`config.mk`:
```
export PLATFORM = asap7
export DESIGN_NAME = text_line_sequencer
export DESIGN_NICKNAME = d
export VERILOG_FILES = /design/src/rtl/text_line_sequencer.sv
export SDC_FILE = /design/constraint.sdc
export NUM_CORES = 1
export LEC_CHECK = 0
export BUFFER_PORTS_ARGS = -buffer_cell BUFx2_ASAP7_75t_R
export CAP_MARGIN = 0
export CORE_MARGIN = 0.5
export CORE_UTILIZATION = 55
export CORNER = BC
export DETAILED_ROUTE_END_ITERATION = 10
export HOLD_SLACK_MARGIN = 10.0
export PLACE_DENSITY = 0.82
export SYNTH_ARGS = -nofsm -noshare
export SYNTH_HDL_FRONTEND = slang
export SYNTH_SLANG_ARGS = --single-unit
```
`constraint.sdc`:
```
# times in ps, capacitances in fF
create_clock -name clk -period 430 [get_ports clk]
set_input_delay 86 -clock clk [delete_from_list [all_inputs] [get_ports clk]]
set_output_delay 86 -clock clk [all_outputs]
set_load 2 [all_outputs]
```
`src/rtl/text_line_sequencer.sv`:
```
// Typewriter text line: maps scan pixel (x,y) to glyph code and cell origin for "GAME OVER" / "GO".
// Latency: pixel outputs are registered, one cycle after the x,y they describe.
// Backpressure: none; frame_tick/start/clear are single-cycle pulses consumed as they arrive.
module text_line_sequencer #(
    parameter int TEXT_X        = 320,
    parameter int TEXT_Y        = 230,
    parameter int CHAR_PITCH    = 12,
    parameter int REVEAL_FRAMES = 8,
    parameter int BLINK_FRAMES  = 30
) (
    input  logic        clk,
    input  logic        reset,
    input  logic [9:0]  x,
    input  logic [9:0]  y,
    input  logic        frame_tick,
    input  logic        start,
    input  logic        clear,
    input  logic        msg_sel,
    output logic [31:0] posx,
    output logic [31:0] posy,
    output logic [4:0]  select_char,
    output logic        char_en,
    output logic        busy,
    output logic        done
);

    typedef enum logic [1:0] {IDLE, REVEAL, HOLD} state_t;

    localparam logic [31:0] REV_LAST   = 32'(REVEAL_FRAMES - 1);
    localparam logic [31:0] BLINK_LAST = (BLINK_FRAMES > 0) ? 32'(BLINK_FRAMES - 1) : 32'd0;
    localparam logic [4:0]  BLANK      = 5'd31;

    state_t      state, state_nxt;
    logic [3:0]  count, count_nxt;
    logic [31:0] tick_cnt, tick_nxt;
    logic        blink_on, blink_nxt;
    logic        msg, msg_nxt;
    logic        done_nxt;
    logic [3:0]  len;

    function automatic logic [4:0] rom_code(input logic m, input logic [3:0] i);
        logic [4:0] c;
        c = BLANK;
        if (m) begin
            case (i)
                4'd0:    c = 5'd0;
                4'd1:    c = 5'd5;
                default: c = BLANK;
            endcase
        end else begin
            case (i)
                4'd0:    c = 5'd0;
                4'd1:    c = 5'd1;
                4'd2:    c = 5'd2;
                4'd3:    c = 5'd8;
                4'd5:    c = 5'd5;
                4'd6:    c = 5'd6;
                4'd7:    c = 5'd8;
                4'd8:    c = 5'd7;
                default: c = BLANK;
            endcase
        end
        return c;
    endfunction

    assign len  = msg ? 4'd2 : 4'd9;
    assign busy = (state == REVEAL);

    always_comb begin
        state_nxt = state;
        count_nxt = count;
        tick_nxt  = tick_cnt;
        blink_nxt = blink_on;
        msg_nxt   = msg;
        done_nxt  = 1'b0;
        if (clear) begin
            state_nxt = IDLE;
            count_nxt = 4'd0;
            tick_nxt  = 32'd0;
            blink_nxt = 1'b1;
        end else if (start) begin
            state_nxt = REVEAL;
            msg_nxt   = msg_sel;
            count_nxt = 4'd1;
            tick_nxt  = 32'd0;
            blink_nxt = 1'b1;
        end else begin
            case (state)
                REVEAL: begin
                    if (frame_tick) begin
                        if (tick_cnt == REV_LAST) begin
                            tick_nxt  = 32'd0;
                            count_nxt = count + 4'd1;
                            if (count + 4'd1 == len) begin
                                state_nxt = HOLD;
                                done_nxt  = 1'b1;
                                blink_nxt = 1'b1;
                            end
                        end else begin
                            tick_nxt = tick_cnt + 32'd1;
                        end
                    end
                end
                HOLD: begin
                    if (frame_tick && (BLINK_FRAMES > 0)) begin
                        if (tick_cnt == BLINK_LAST) begin
                            tick_nxt  = 32'd0;
                            blink_nxt = ~blink_on;
                        end else begin
                            tick_nxt = tick_cnt + 32'd1;
                        end
                    end
                end
                default: ;
            endcase
        end
    end

    // Parallel compare chain: at most one cell can match since pitch >= glyph width.
    logic [31:0] x_ext, y_ext, cell_x, hit_x;
    logic        in_row, hit, pix_hit, visible, en_nxt;
    logic [3:0]  hit_idx;
    logic [4:0]  code;

    always_comb begin
        x_ext   = {22'd0, x};
        y_ext   = {22'd0, y};
        in_row  = (y_ext >= 32'(TEXT_Y)) && (y_ext <= 32'(TEXT_Y + 19));
        hit     = 1'b0;
        hit_idx = 4'd0;
        hit_x   = 32'd0;
        cell_x  = 32'd0;
        for (int i = 0; i < 9; i++) begin
            cell_x = 32'(TEXT_X + i * CHAR_PITCH);
            if (in_row && (x_ext >= cell_x) && (x_ext <= cell_x + 32'd9)) begin
                hit     = 1'b1;
                hit_idx = 4'(i);
                hit_x   = cell_x;
            end
        end
        code    = rom_code(msg, hit_idx);
        pix_hit = hit && (hit_idx < len);
        visible = (state == REVEAL) || ((state == HOLD) && blink_on);
        en_nxt  = pix_hit && (hit_idx < count) && (code != BLANK) && visible;
    end

    always_ff @(posedge clk) begin
        if (reset) begin
            state       <= IDLE;
            count       <= 4'd0;
            tick_cnt    <= 32'd0;
            blink_on    <= 1'b1;
            msg         <= 1'b0;
            done        <= 1'b0;
            posx        <= 32'd0;
            posy        <= 32'd0;
            select_char <= BLANK;
            char_en     <= 1'b0;
        end else begin
            state    <= state_nxt;
            count    <= count_nxt;
            tick_cnt <= tick_nxt;
            blink_on <= blink_nxt;
            msg      <= msg_nxt;
            done     <= done_nxt;
            // clear blanks immediately rather than showing one more pixel of the old state
            if (clear) begin
                select_char <= BLANK;
                char_en     <= 1'b0;
            end else if (pix_hit) begin
                posx        <= hit_x;
                posy        <= 32'(TEXT_Y);
                select_char <= code;
                char_en     <= en_nxt;
            end else begin
                select_char <= BLANK;
                char_en     <= 1'b0;
            end
        end
    end

endmodule

```
`asap7_excerpts/config.mk`:
```
# From asap7/config.mk (excerpt)
# The design's config.mk overrides what is set with ?=.
export DONT_USE_CELLS          = *x1p*_ASAP7* *xp*_ASAP7*
export DONT_USE_CELLS          += SDF* ICG*
export IO_PLACER_H             ?= M4
export IO_PLACER_V             ?= M5
export MIN_ROUTING_LAYER       ?= M2
export MIN_CLK_ROUTING_LAYER   ?= M4
export MAX_ROUTING_LAYER       ?= M7
```
`asap7_excerpts/tech.lef`:
```
# From asap7/lef/asap7_tech_1x_201209.lef (excerpt)
LAYER M1
  TYPE ROUTING ;
  DIRECTION VERTICAL ;
  PITCH 0.036 ;
  WIDTH 0.018 ;
END M1
LAYER M2
  TYPE ROUTING ;
  DIRECTION HORIZONTAL ;
  WIDTH 0.018 ;
  PITCH 0.045 0.036 ;
END M2
LAYER M3
  TYPE ROUTING ;
  DIRECTION VERTICAL ;
  PITCH 0.036 ;
  WIDTH 0.018 ;
END M3
LAYER M4
  TYPE ROUTING ;
  DIRECTION HORIZONTAL ;
  PITCH 0.048 ;
  WIDTH 0.024 ;
END M4
LAYER M5
  TYPE ROUTING ;
  DIRECTION VERTICAL ;
  PITCH 0.048 ;
  WIDTH 0.024 ;
END M5
LAYER M6
  TYPE ROUTING ;
  DIRECTION HORIZONTAL ;
  PITCH 0.064 ;
  WIDTH 0.032 ;
END M6
LAYER M7
  TYPE ROUTING ;
  DIRECTION VERTICAL ;
  PITCH 0.064 ;
  WIDTH 0.032 ;
  TYPE ROUTING ;
  DIRECTION VERTICAL ;
END M7
# From asap7/lef/asap7sc7p5t_28_R_1x_220121a.lef (excerpt)
SITE asap7sc7p5t
  CLASS CORE ;
  SIZE 0.054 BY 0.270 ;
END asap7sc7p5t
```
`asap7_excerpts/setRC.tcl`:
```
# From asap7/setRC.tcl (excerpt)
# kohm/um and fF/um, for estimates until the routed wires are extracted.
set_layer_rc -layer M2 -resistance 4.62311E-02 -capacitance 1.84542E-01
set_layer_rc -layer M3 -resistance 3.63251E-02 -capacitance 1.53955E-01
set_layer_rc -layer M4 -resistance 2.03083E-02 -capacitance 1.89434E-01
set_layer_rc -layer M5 -resistance 1.93005E-02 -capacitance 1.71593E-01
set_layer_rc -layer M6 -resistance 1.18619E-02 -capacitance 1.76146E-01
set_layer_rc -layer M7 -resistance 1.25311E-02 -capacitance 1.47030E-01
set_wire_rc -signal -resistance 3.23151E-02 -capacitance 1.73323E-01
set_wire_rc -clock -resistance 5.13971E-02 -capacitance 1.44549E-01
```
`asap7_excerpts/cells.lib`:
```
/* Excerpt of the cell library that the flow read, with its values unchanged. It holds, for a
   selection of cell families, the type with the most instances after synthesis of the first run.
   Some cells of the worst setup path after synthesis of the first run are included. Delay tables
   are given for some arcs of that path. The other tables are samples, cut to their first index
   points. All files have the units and conditions of the first. Other cells, attributes and tables
   are omitted. */
/* asap7/lib/NLDM/asap7sc7p5t_INVBUF_RVT_FF_nldm_220122.lib.gz */
library (asap7sc7p5t_INVBUF_RVT_FF_nldm_211120) {
  delay_model : table_lookup;
  capacitive_load_unit (1,ff);
  leakage_power_unit : "1pW";
  time_unit : "1ps";
  voltage_unit : "1V";
  nom_temperature : 0;
  nom_voltage : 0.77;
  operating_conditions (PVT_0P77V_0C) {
    process : 1;
    temperature : 0;
    voltage : 0.77;
  }
  lu_table_template (delay_template_7x7_x1) {
    variable_1 : input_net_transition;
    variable_2 : total_output_net_capacitance;
  }
  cell (BUFx2_ASAP7_75t_R) {
    area : 0.0729;
    leakage_power () {
      value : 86.9786;
    }
    pin (Y) {
      direction : output;
      function : "A";
    }
    pin (A) {
      direction : input;
      capacitance : 0.577042;
      rise_capacitance : 0.577042;
      fall_capacitance : 0.576706;
    }
  }
  cell (BUFx3_ASAP7_75t_R) {
    area : 0.08748;
    pin (Y) {
      direction : output;
      function : "A";
      timing () {
        related_pin : "A";
        timing_sense : positive_unate;
        timing_type : combinational;
        cell_fall (delay_template_7x7_x1) {
          index_1 ("5, 10, 20, 40, 80, 160, 320");
          index_2 ("1.44, 2.88, 5.76, 11.52, 23.04, 46.08, 92.16");
          values ( \
            "12.1753, 13.7857, 16.5021, 21.2998, 30.376, 48.2728, 83.9723", \
            "13.7892, 15.4008, 18.1104, 22.91, 31.9999, 49.9048, 85.5989", \
            "16.8735, 18.4813, 21.196, 26.0084, 35.091, 52.977, 88.6855", \
            "21.4569, 23.1935, 26.0286, 30.9357, 40.0614, 57.9568, 93.6266", \
            "27.9178, 29.7985, 32.795, 37.8172, 47.0131, 64.9496, 100.498", \
            "36.7644, 38.8452, 42.1467, 47.4446, 56.6964, 74.5096, 110.114", \
            "49.6091, 51.953, 55.6697, 61.3955, 71.0156, 88.8578, 124.479" \
          );
        }
      }
    }
    pin (A) {
      direction : input;
      capacitance : 0.693513;
      rise_capacitance : 0.693366;
      fall_capacitance : 0.693513;
    }
  }
  cell (INVx1_ASAP7_75t_R) {
    area : 0.04374;
    leakage_power () {
      value : 32.6162;
    }
    pin (Y) {
      direction : output;
      function : "!A";
      timing () {
        related_pin : "A";
        timing_sense : negative_unate;
        timing_type : combinational;
        cell_fall (delay_template_7x7_x1) {
          index_1 ("5, 10, 20, 40, 80, 160, 320");
          index_2 ("0.72, 1.44, 2.88, 5.76, 11.52, 23.04, 46.08");
          values ( \
            "4.69356, 6.37879, 9.72935, 16.3992, 29.7051, 56.2699, 109.458", \
            "5.91043, 7.93671, 11.3697, 17.9746, 31.2557, 57.8164, 110.967", \
            "7.4414, 10.1602, 14.3589, 21.2492, 34.4354, 61.0358, 114.182", \
            "9.35102, 13.0167, 18.6943, 27.2499, 40.9069, 67.4718, 120.526", \
            "11.6061, 16.525, 24.021, 35.6269, 53.035, 80.1167, 133.667", \
            "14.0438, 20.6049, 30.6629, 45.8437, 69.4384, 104.651, 159.314", \
            "15.9662, 24.7547, 38.2493, 58.9832, 90.5531, 137.12, 207.424" \
          );
        }
      }
    }
    pin (A) {
      direction : input;
      capacitance : 0.683716;
      rise_capacitance : 0.683678;
      fall_capacitance : 0.683716;
    }
  }
}
/* asap7/lib/NLDM/asap7sc7p5t_SIMPLE_RVT_FF_nldm_211120.lib.gz */
library (asap7sc7p5t_SIMPLE_RVT_FF_nldm_250407) {
  lu_table_template (delay_template_7x7) {
    variable_1 : input_net_transition;
    variable_2 : total_output_net_capacitance;
  }
  cell (AND3x1_ASAP7_75t_R) {
    area : 0.08748;
    cell_leakage_power : 64.4823;
    leakage_power () {
      value : 64.4823;
    }
    pin (Y) {
      direction : output;
      function : "(A * B * C)";
    }
    pin (A) {
      direction : input;
      capacitance : 0.653322;
      rise_capacitance : 0.652422;
      fall_capacitance : 0.653322;
    }
    pin (B) {
      direction : input;
      capacitance : 0.612447;
      rise_capacitance : 0.612447;
      fall_capacitance : 0.601276;
    }
    pin (C) {
      direction : input;
      capacitance : 0.645417;
      rise_capacitance : 0.645417;
      fall_capacitance : 0.633478;
    }
  }
  cell (OR3x1_ASAP7_75t_R) {
    area : 0.08748;
    cell_leakage_power : 72.8067;
    leakage_power () {
      value : 72.8067;
    }
    pin (Y) {
      direction : output;
      function : "(A) + (B) + (C)";
    }
    pin (A) {
      direction : input;
      capacitance : 0.653695;
      rise_capacitance : 0.653695;
      fall_capacitance : 0.652467;
    }
    pin (B) {
      direction : input;
      capacitance : 0.613187;
      rise_capacitance : 0.60146;
      fall_capacitance : 0.613187;
    }
    pin (C) {
      direction : input;
      capacitance : 0.646268;
      rise_capacitance : 0.633163;
      fall_capacitance : 0.646268;
    }
  }
  cell (OR4x1_ASAP7_75t_R) {
    area : 0.10206;
    pin (Y) {
      direction : output;
      function : "(A) + (B) + (C) + (D)";
      timing () {
        related_pin : "D";
        timing_sense : positive_unate;
        timing_type : combinational;
        cell_fall (delay_template_7x7) {
          index_1 ("5, 10, 20, 40, 80, 160, 320");
          index_2 ("0.72, 1.44, 2.88, 5.76, 11.52, 23.04, 46.08");
          values ( \
            "25.4774, 28.3551, 33.0621, 40.9857, 55.1036, 82.0395, 135.341", \
            "26.2724, 29.148, 33.85, 41.7729, 55.8902, 82.8226, 136.125", \
            "27.7786, 30.6621, 35.3639, 43.2724, 57.4055, 84.3501, 137.654", \
            "30.1552, 33.0999, 37.8695, 45.8455, 59.9948, 86.9274, 140.229", \
            "33.5614, 36.5843, 41.473, 49.6212, 63.9987, 91.0379, 144.367", \
            "39.403, 42.5948, 47.7187, 56.1561, 70.6351, 97.8213, 151.307", \
            "50.4451, 53.9127, 59.4377, 68.282, 83.3181, 110.779, 164.325" \
          );
        }
      }
    }
    pin (A) {
      direction : input;
      capacitance : 0.65693;
      rise_capacitance : 0.65693;
      fall_capacitance : 0.65538;
    }
    pin (B) {
      direction : input;
      capacitance : 0.613645;
      rise_capacitance : 0.602144;
      fall_capacitance : 0.613645;
    }
    pin (C) {
      direction : input;
      capacitance : 0.612334;
      rise_capacitance : 0.599666;
      fall_capacitance : 0.612334;
    }
    pin (D) {
      direction : input;
      capacitance : 0.630443;
      rise_capacitance : 0.61667;
      fall_capacitance : 0.630443;
    }
  }
}
/* asap7/lib/NLDM/asap7sc7p5t_SEQ_RVT_FF_nldm_220123.lib */
library (asap7sc7p5t_SEQ_RVT_FF_nldm_220123) {
  power_lut_template (passive_power_template_7x1) {
    variable_1 : input_transition_time;
  }
  cell (DFFHQNx1_ASAP7_75t_R) {
    area : 0.2916;
    leakage_power () {
      value : 150.698;
    }
    pin (QN) {
      direction : output;
      function : "IQN";
    }
    pin (CLK) {
      direction : input;
      capacitance : 0.52201;
      rise_capacitance : 0.517449;
      fall_capacitance : 0.52201;
      internal_power () {
        when : "(!D * !QN)";
        fall_power (passive_power_template_7x1) {
          index_1 ("5, 10");
          values ( \
            "0.729938, 0.724046" \
          );
        }
      }
    }
    pin (D) {
      direction : input;
      capacitance : 0.62135;
      rise_capacitance : 0.62135;
      fall_capacitance : 0.619256;
    }
    ff (IQN,IQNN) {
      clocked_on : "CLK";
      next_state : "!D";
    }
  }
}
```
* Cells and area after synthesis of the first run, for the excerpt's cell types *
instances and area
  library cell      number  area of all instances (µm²)
  BUFx2             75      5.468
  DFFHQNx1          55      16.038
  INVx1             42      1.837
  AND3x1            34      2.974
  OR3x1             23      2.012
  OR4x1             17      1.735
  BUFx3             1       0.087
  other types (23)  207     22.701
  total             454     52.852

* Cell delays on the worst setup path before layout of the first run *
No wires, ideal clock.

start of the path
  path type = input to register
  arrival at the input port = 86.0 ps

arc by arc
  library cell  pins    edges         slew at the input (ps)  output load (fF)  arc delay (ps)
  INVx1         A -> Y  rise -> fall  0.0                     3.10              8.6
  OR4x1         B -> Y  fall -> fall  15.9                    0.69              25.9
  BUFx3         A -> Y  fall -> fall  9.9                     7.61              19.6
  OR5x1         C -> Y  fall -> fall  15.7                    3.43              41.6
  OR5x1         D -> Y  fall -> fall  25.4                    3.92              45.8
  OR5x1         D -> Y  fall -> fall  27.7                    4.03              46.4
  OR4x1         D -> Y  fall -> fall  28.3                    1.68              32.5
  XOR2x2        B -> Y  fall -> rise  15.2                    0.58              25.4
  AND2x2        B -> Y  rise -> rise  6.6                     0.62              13.6

at the end point
  arrival = 345.3 ps
  required time = 415.0 ps
  slack = 69.7 ps

==> impl_metrics.tcl, run 1 <==
set metrics [dict create \
    outcome "finished, final reports clean" \
    whs_path_depth 2 \
    start_util_pct 55.9 \
    final_util_pct 59.2 \
    cts_setup_buffers 0 \
    internal_power_mw 0.264 \
    grt_max_degree 33 \
    r2r_slack_ps 76 \
    postCtsHoldBufs 0 \
    diodes 0 \
    fillers 520 \
    design.die.area_um2 117 \
    synth_top_area_cell "DFFHQNx1" \
    cts_buffers 5 \
    clk_latency_ps 45 \
    placed_area_um2 54.9 \
    synthDominantCellAreaShare_pct 30.3 \
    area.sequential_um2 16.0 \
    critPathBufInv 0 \
    cts_tree "done" \
    routed_via_density 7.09 \
    grt_pass1_vias 3597 \
    stdcell_area_um2 55.9 \
    fin_hold_ws_ps 48.0 \
    cpMaxStageDelayCell "DFFHQNx1" \
    crit_path_start_kind "register" \
    path_class "reg2reg" \
    wl_um 913 \
    ys_ff_latch 55 \
    cts.sink_count 55 \
    top_level_ports 98 \
    cap_violations 0 \
    clock_path_buffers 2 \
    ir_drop_uv 4190 \
    cts_resized 0 \
    leakage_nw 33.9 \
    cp_max_fo 6 \
    seqPwrFrac_pct 53.9 \
    worstPathArrival_ps 392 \
    max_slew_margin_pct 70.5 \
    synth.avg_cell_area_um2 0.116 \
    r2r_end "tick_cnt[31]" \
    final-setup-viol-count 0 \
    ant_nets 0 \
    hold_violations 0 \
    power.total_mw 0.361 \
    multi_input_comb_area_um2 29.4 \
    track_usage_pct 9.79 \
    crit_start "tick_cnt[4]" \
    p_sw_mw 0.0969 \
    clock.fmax_mhz 2820 \
    routabilityCongestion 0.546 \
    drc 0 \
    worstRegToRegCells 8 \
    whs_endpoint "posx[8]" \
    cp.depth 8 \
    nNetsFinal 507 \
    fp.dieW_um 10.8 \
    area_growth_pct 5.85 \
    power.density_mw_per_mm2 6460 \
    drv_slew 0 \
    core-area_um2 94.5 \
    postSynthCellCount 454 \
    switching_share_pct 26.8 \
    path_delay_family "simple AND/OR/NAND/NOR gates" \
    tns_ps 0 \
    cts.reportedPaths.clkPinSlew_ps 37 \
    dpl.hpwl_um 714 \
    cpMostUsedCell "OR5x1" \
    yosysSeqAreaShare_pct 30.3 \
    max_stage_delay_ps 56 \
    num_vias 3928 \
    grt_first_pass_wirelength_um 1500 \
    worst_ep_required_time_ps 467 \
    h-tree-depth 2 \
    drt_iter0_markers 86 \
    rsz0062_at_grt "no" \
    hold_start "posx[8]" \
    hp-class "reg2reg" \
    clk_root_buffer_cell "BUFx2" \
    portBuffers 44 \
    rows 36 \
    worstSetupEndpointType "register" \
    fin_crit_sh_pct 82.4 \
    grt-ovfl-total 0 \
    period_needed_ps 354 \
    ys_types 30 \
    clock_skew_ps 4.96 \
    netlist_area_um2 52.9 \
    die_h_um 10.8 \
    dr.pass1.iters 4 \
    synth.area.top_cells "DFFHQNx1, BUFx2, AND3x1" \
    layout-drive-gt1-share_pct 26.3 \
    path_cells "OR3x1 > OR5x1 > OR5x1 > OR5x1 > OR5x1 > OR4x1 > XOR2x2 > AND2x2" \
    wl_per_cell_um 1.65 \
    max_slew.worst_pin.slew_ps 94.2 \
    power_frac_clock_pct 33.1 \
    rr_startpoint "tick_cnt[4]" \
    yosysWarningCount 1 \
    p_comb_share_pct 13.0 \
]
layout by cell type, fill, tap and decap left out, types with 11 or more instances in the layout:
master	instances
BUFx2	49
AND2x2	23
INVx1	42
NOR2x1	16
NAND2x1	17
AO21x1	13
OA211x2	14
OAI21x1	19
OR4x1	17
TIELOx1	52
OR2x2	13
AND4x1	19
XOR2x2	11
AND3x1	34
OR5x1	15
DFFHQNx1	55
OR3x1	23
power by group through the flow:
stage | clock, mW | sequential (mW) | combinational, mW
5_1_grt | 0.127 | 0.195 | 0.0491
3_3_place_gp | 0 | 0.202 | 0.0457
6_report | 0.120 | 0.195 | 0.0469
4_1_cts | 0.121 | 0.195 | 0.0463
3_5_place_dp | 0 | 0.202 | 0.0462
2_1_floorplan | 0 | 0.201 | 0.0489
area by class of cell:
type | count | area share, %
tie | 52 | 4.07
clock inverter | 1 | 0.182
multi-input combinational | 280 | 52.5
timing repair buffer | 45 | 5.89
clock buffer | 7 | 1.64
sequential | 55 | 28.7
inverter | 42 | 3.28
tap | 72 | 3.75
registers in the layout, indices dropped and copies added (netlist names):
signal	cells
tick_cnt	32
posx	7
select_char	5
count	4
state	2
blink_on	1
char_en	1
done	1
msg	1
posy	1
Yosys cell counts, drive strengths merged:
library cell  number
AND4              19
XNOR2              5
AOI211             5
AO21              13
DFFHQN            55
OAI22              1
NOR3               4
OR4               17
TIELO              1
OA21               8
NAND3              1
AND3              34
AOI21              5
BUF               76
OR2               13
OAI21             19
INV               42
NOR2              16
AND5               9
XOR2              11
AO32               5
OA211             14
OR5               15
OA31               1
AOI22              2
AND2              23
NAND2             17
OR3               23
worst reg2reg max path, stage by stage, from the launching register on:
cell,delay (ps)
DFFHQNx1,56
OR3x1,33
OR5x1,41
OR5x1,46
OR5x1,49
OR5x1,49
OR4x1,35
XOR2x2,26
AND2x2,14
cell families (layout without fill, tap and decap cells):
family	count (synthesis)	count (layout)	synth area share (%)
AOI/OAI and AO/OA	73	73	16.1
xor gates and xnor gates	16	16	4.88
other	1	52	0.0828
buffers and inverters	118	95	14.0
DFF	55	55	30.3
and+or+nand+nor	191	191	34.6
through the flow:
step | worst slack, ps | instances
after detailed placement | 57.2 | 546
after CTS | 78.0 | 554
after floorplan | 69.7 | 505
final | 75.8 | 554
after global placement | 58.7 | 546
after global routing | 68.8 | 554
routing by layer:
metal	track usage [%]	routed length (µm)
M2	21.7	330
M3	20.3	465
M4	2.32	74
M5	3.14	43
M6	0	0
M7	0	0
worst max path at each step:
stage                   end  slack [ps]
6_report       tick_cnt[31]          76
5_1_grt        tick_cnt[31]          69
4_1_cts        tick_cnt[31]          78
3_5_place_dp   tick_cnt[31]          57
3_3_place_gp   tick_cnt[31]          59
2_1_floorplan  tick_cnt[31]          70
Note: power is estimated with default switching activity, not from simulation.
==> run 2: changes to the inputs <==
- CORE_UTILIZATION: 55 -> 50
- PLACE_DENSITY: 0.82 -> 0.79
- clock period: 430 -> 290 ps (I/O delays scaled with it)
==> impl_metrics.tcl, run 2 (synthesis results as in run 1) <==
set metrics [dict create \
    power.total_mw 0.508 \
    grt_pass1_vias 4014 \
    clock_skew_ps 3.87 \
    timing.final.ws_setup_ps -4.68 \
    fin_hold_ws_ps 29.3 \
    seqPwrFrac_pct 56.8 \
    fp.dieW_um 11.3 \
    power.density_mw_per_mm2 8080 \
    outcome "finished, violations left" \
    grt-ovfl-total 0 \
    worstPathArrival_ps 331 \
    drt_iter0_markers 86 \
    cts.sink_count 55 \
    largest_register_ffs 32 \
    fin_crit_sh_pct 102 \
    clk_root_buffer_cell "BUFx2" \
    dpl.hpwl_um 809 \
    cts.reportedPaths.clkPinSlew_ps 34 \
    p_sw_mw 0.141 \
    wl_per_cell_um 1.59 \
    final_cell_mix "BUFx3, DFFHQNx1, TIELOx1" \
    core-area_um2 102 \
    grtUsagem2_pct 21.8 \
    final-setup-viol-count 3 \
    start_util_pct 51.8 \
    cap_violations 0 \
    wl_um 1000 \
    violations "negative setup slack" \
    period_needed_ps 295 \
    clock.fmax_mhz 3390 \
    cts_buffers 5 \
    internal_power_mw 0.366 \
    mostFrequentLayoutCell "BUFx3" \
    num_vias 4257 \
    cts_tree "done" \
    power_frac_clock_pct 26.6 \
    die_h_um 11.3 \
    drc 0 \
    dp_slack_ps -23.6 \
    grt_first_pass_wirelength_um 1670 \
    dr.pass1.iters 4 \
    worst_ep_required_time_ps 326 \
    diodes 0 \
    rsz0062_at_grt "yes" \
    ant_nets 0 \
    grt_max_degree 33 \
    layout-drive-gt1-share_pct 37.9 \
    ir_drop_uv 4120 \
    crit_path_start_kind "register" \
    largestRegisters "tick_cnt: 32 flops, posx: 7 flops, select_char: 5 flops" \
    stdcell_area_um2 62.9 \
    top_level_ports 98 \
    routabilityCongestion 0.522 \
    hp-class "in2reg" \
    grt_use_m4_pct 2.10 \
    max_slew.worst_pin.slew_ps 99.1 \
    area_growth_pct 18.9 \
    max_slew_margin_pct 69.0 \
    design.die.area_um2 127 \
    track_usage_pct 9.96 \
    leakage_nw 43.0 \
    cp_max_fo 4 \
    portBuffers 44 \
    clock_path_buffers 2 \
    nNetsFinal 582 \
    drv_slew 0 \
    dpl.cell_count 620 \
    worstSetupEndpointType "register" \
    final_cells 631 \
    h-tree-depth 2 \
    routed_via_density 6.75 \
    regMostFlops "tick_cnt" \
    path_class "reg2reg" \
    switching_share_pct 27.8 \
    grt_busiest_layer "M2" \
    grt.m3_usage_pct 21.0 \
    rows 37 \
    clk_latency_ps 44 \
    p_comb_share_pct 16.6 \
    hold_violations 0 \
    placed_area_um2 61.9 \
]
-- run 2: routing by layer --
layer  wire length (µm)  share of wire [%]  up-vias
M1                    -                  -     1701
M2                  358                 36     2208
M3                  509                 51      288
M4                   89                8.9       60
M5                   43                4.3        0
M6                    0                  0        0
M7                    0                  0        -
-- run 2: final cells by class --
class / count / area (µm²)
clock buffers: 8 / 0.671
fillers: 574 / 39.1
inverters: 42 / 1.84
multi-input cells: 280 / 29.9
flip-flops and latches: 55 / 16.1
well taps: 74 / 2.16
tie cells: 52 / 2.27
repair buffers: 120 / 9.91
-- run 2: repair_timing --
action | 4_1_cts | 5_1_grt
setup buffers | 4 | 0
gates resized for setup | 1 | 0
hold buffers | 0 | 0
pin swaps | 6 | 3
hold endpoints to repair | 0 | 0
endpoints found under the setup margin | 4 | 4
-- run 2: metrics by stage --
step	util, %	TNS, ps
2_1_floorplan	-	-117
3_3_place_gp	60.7	-195
3_5_place_dp	60.7	-217
4_1_cts	61.7	-0.833
5_1_grt	61.6	-18.9
6_report	61.6	-8.91
-- run 2: final timing paths --
kind | from | to | slack [ps] | cells after the start
worst min register to register | posx[8] | posx[8] | 48 | 2
worst max register to register | state[1] | tick_cnt[31] | -5 | 8
worst max-delay path | state[1] | tick_cnt[31] | -5 | 8
worst min-delay path | start | count[0] | 29 | 2
-- run 2: power by group through the flow --
stage | Combinational, mW | Sequential [mW] | Clock, mW
6_report | 0.0842 | 0.288 | 0.135
5_1_grt | 0.0881 | 0.289 | 0.142
4_1_cts | 0.0836 | 0.288 | 0.135
3_5_place_dp | 0.0835 | 0.299 | 0
3_3_place_gp | 0.0823 | 0.299 | 0
2_1_floorplan | 0.0766 | 0.299 | 0
-- run 2: critical path, cell delays in order (launching register included) --
cell and delay [ps]:
DFFHQNx2 50, XNOR2x1 23, OR4x2 34, OR5x1 35
OR5x1 36, OR5x1 37, OR4x1 31, XOR2x2 25
AND2x2 14
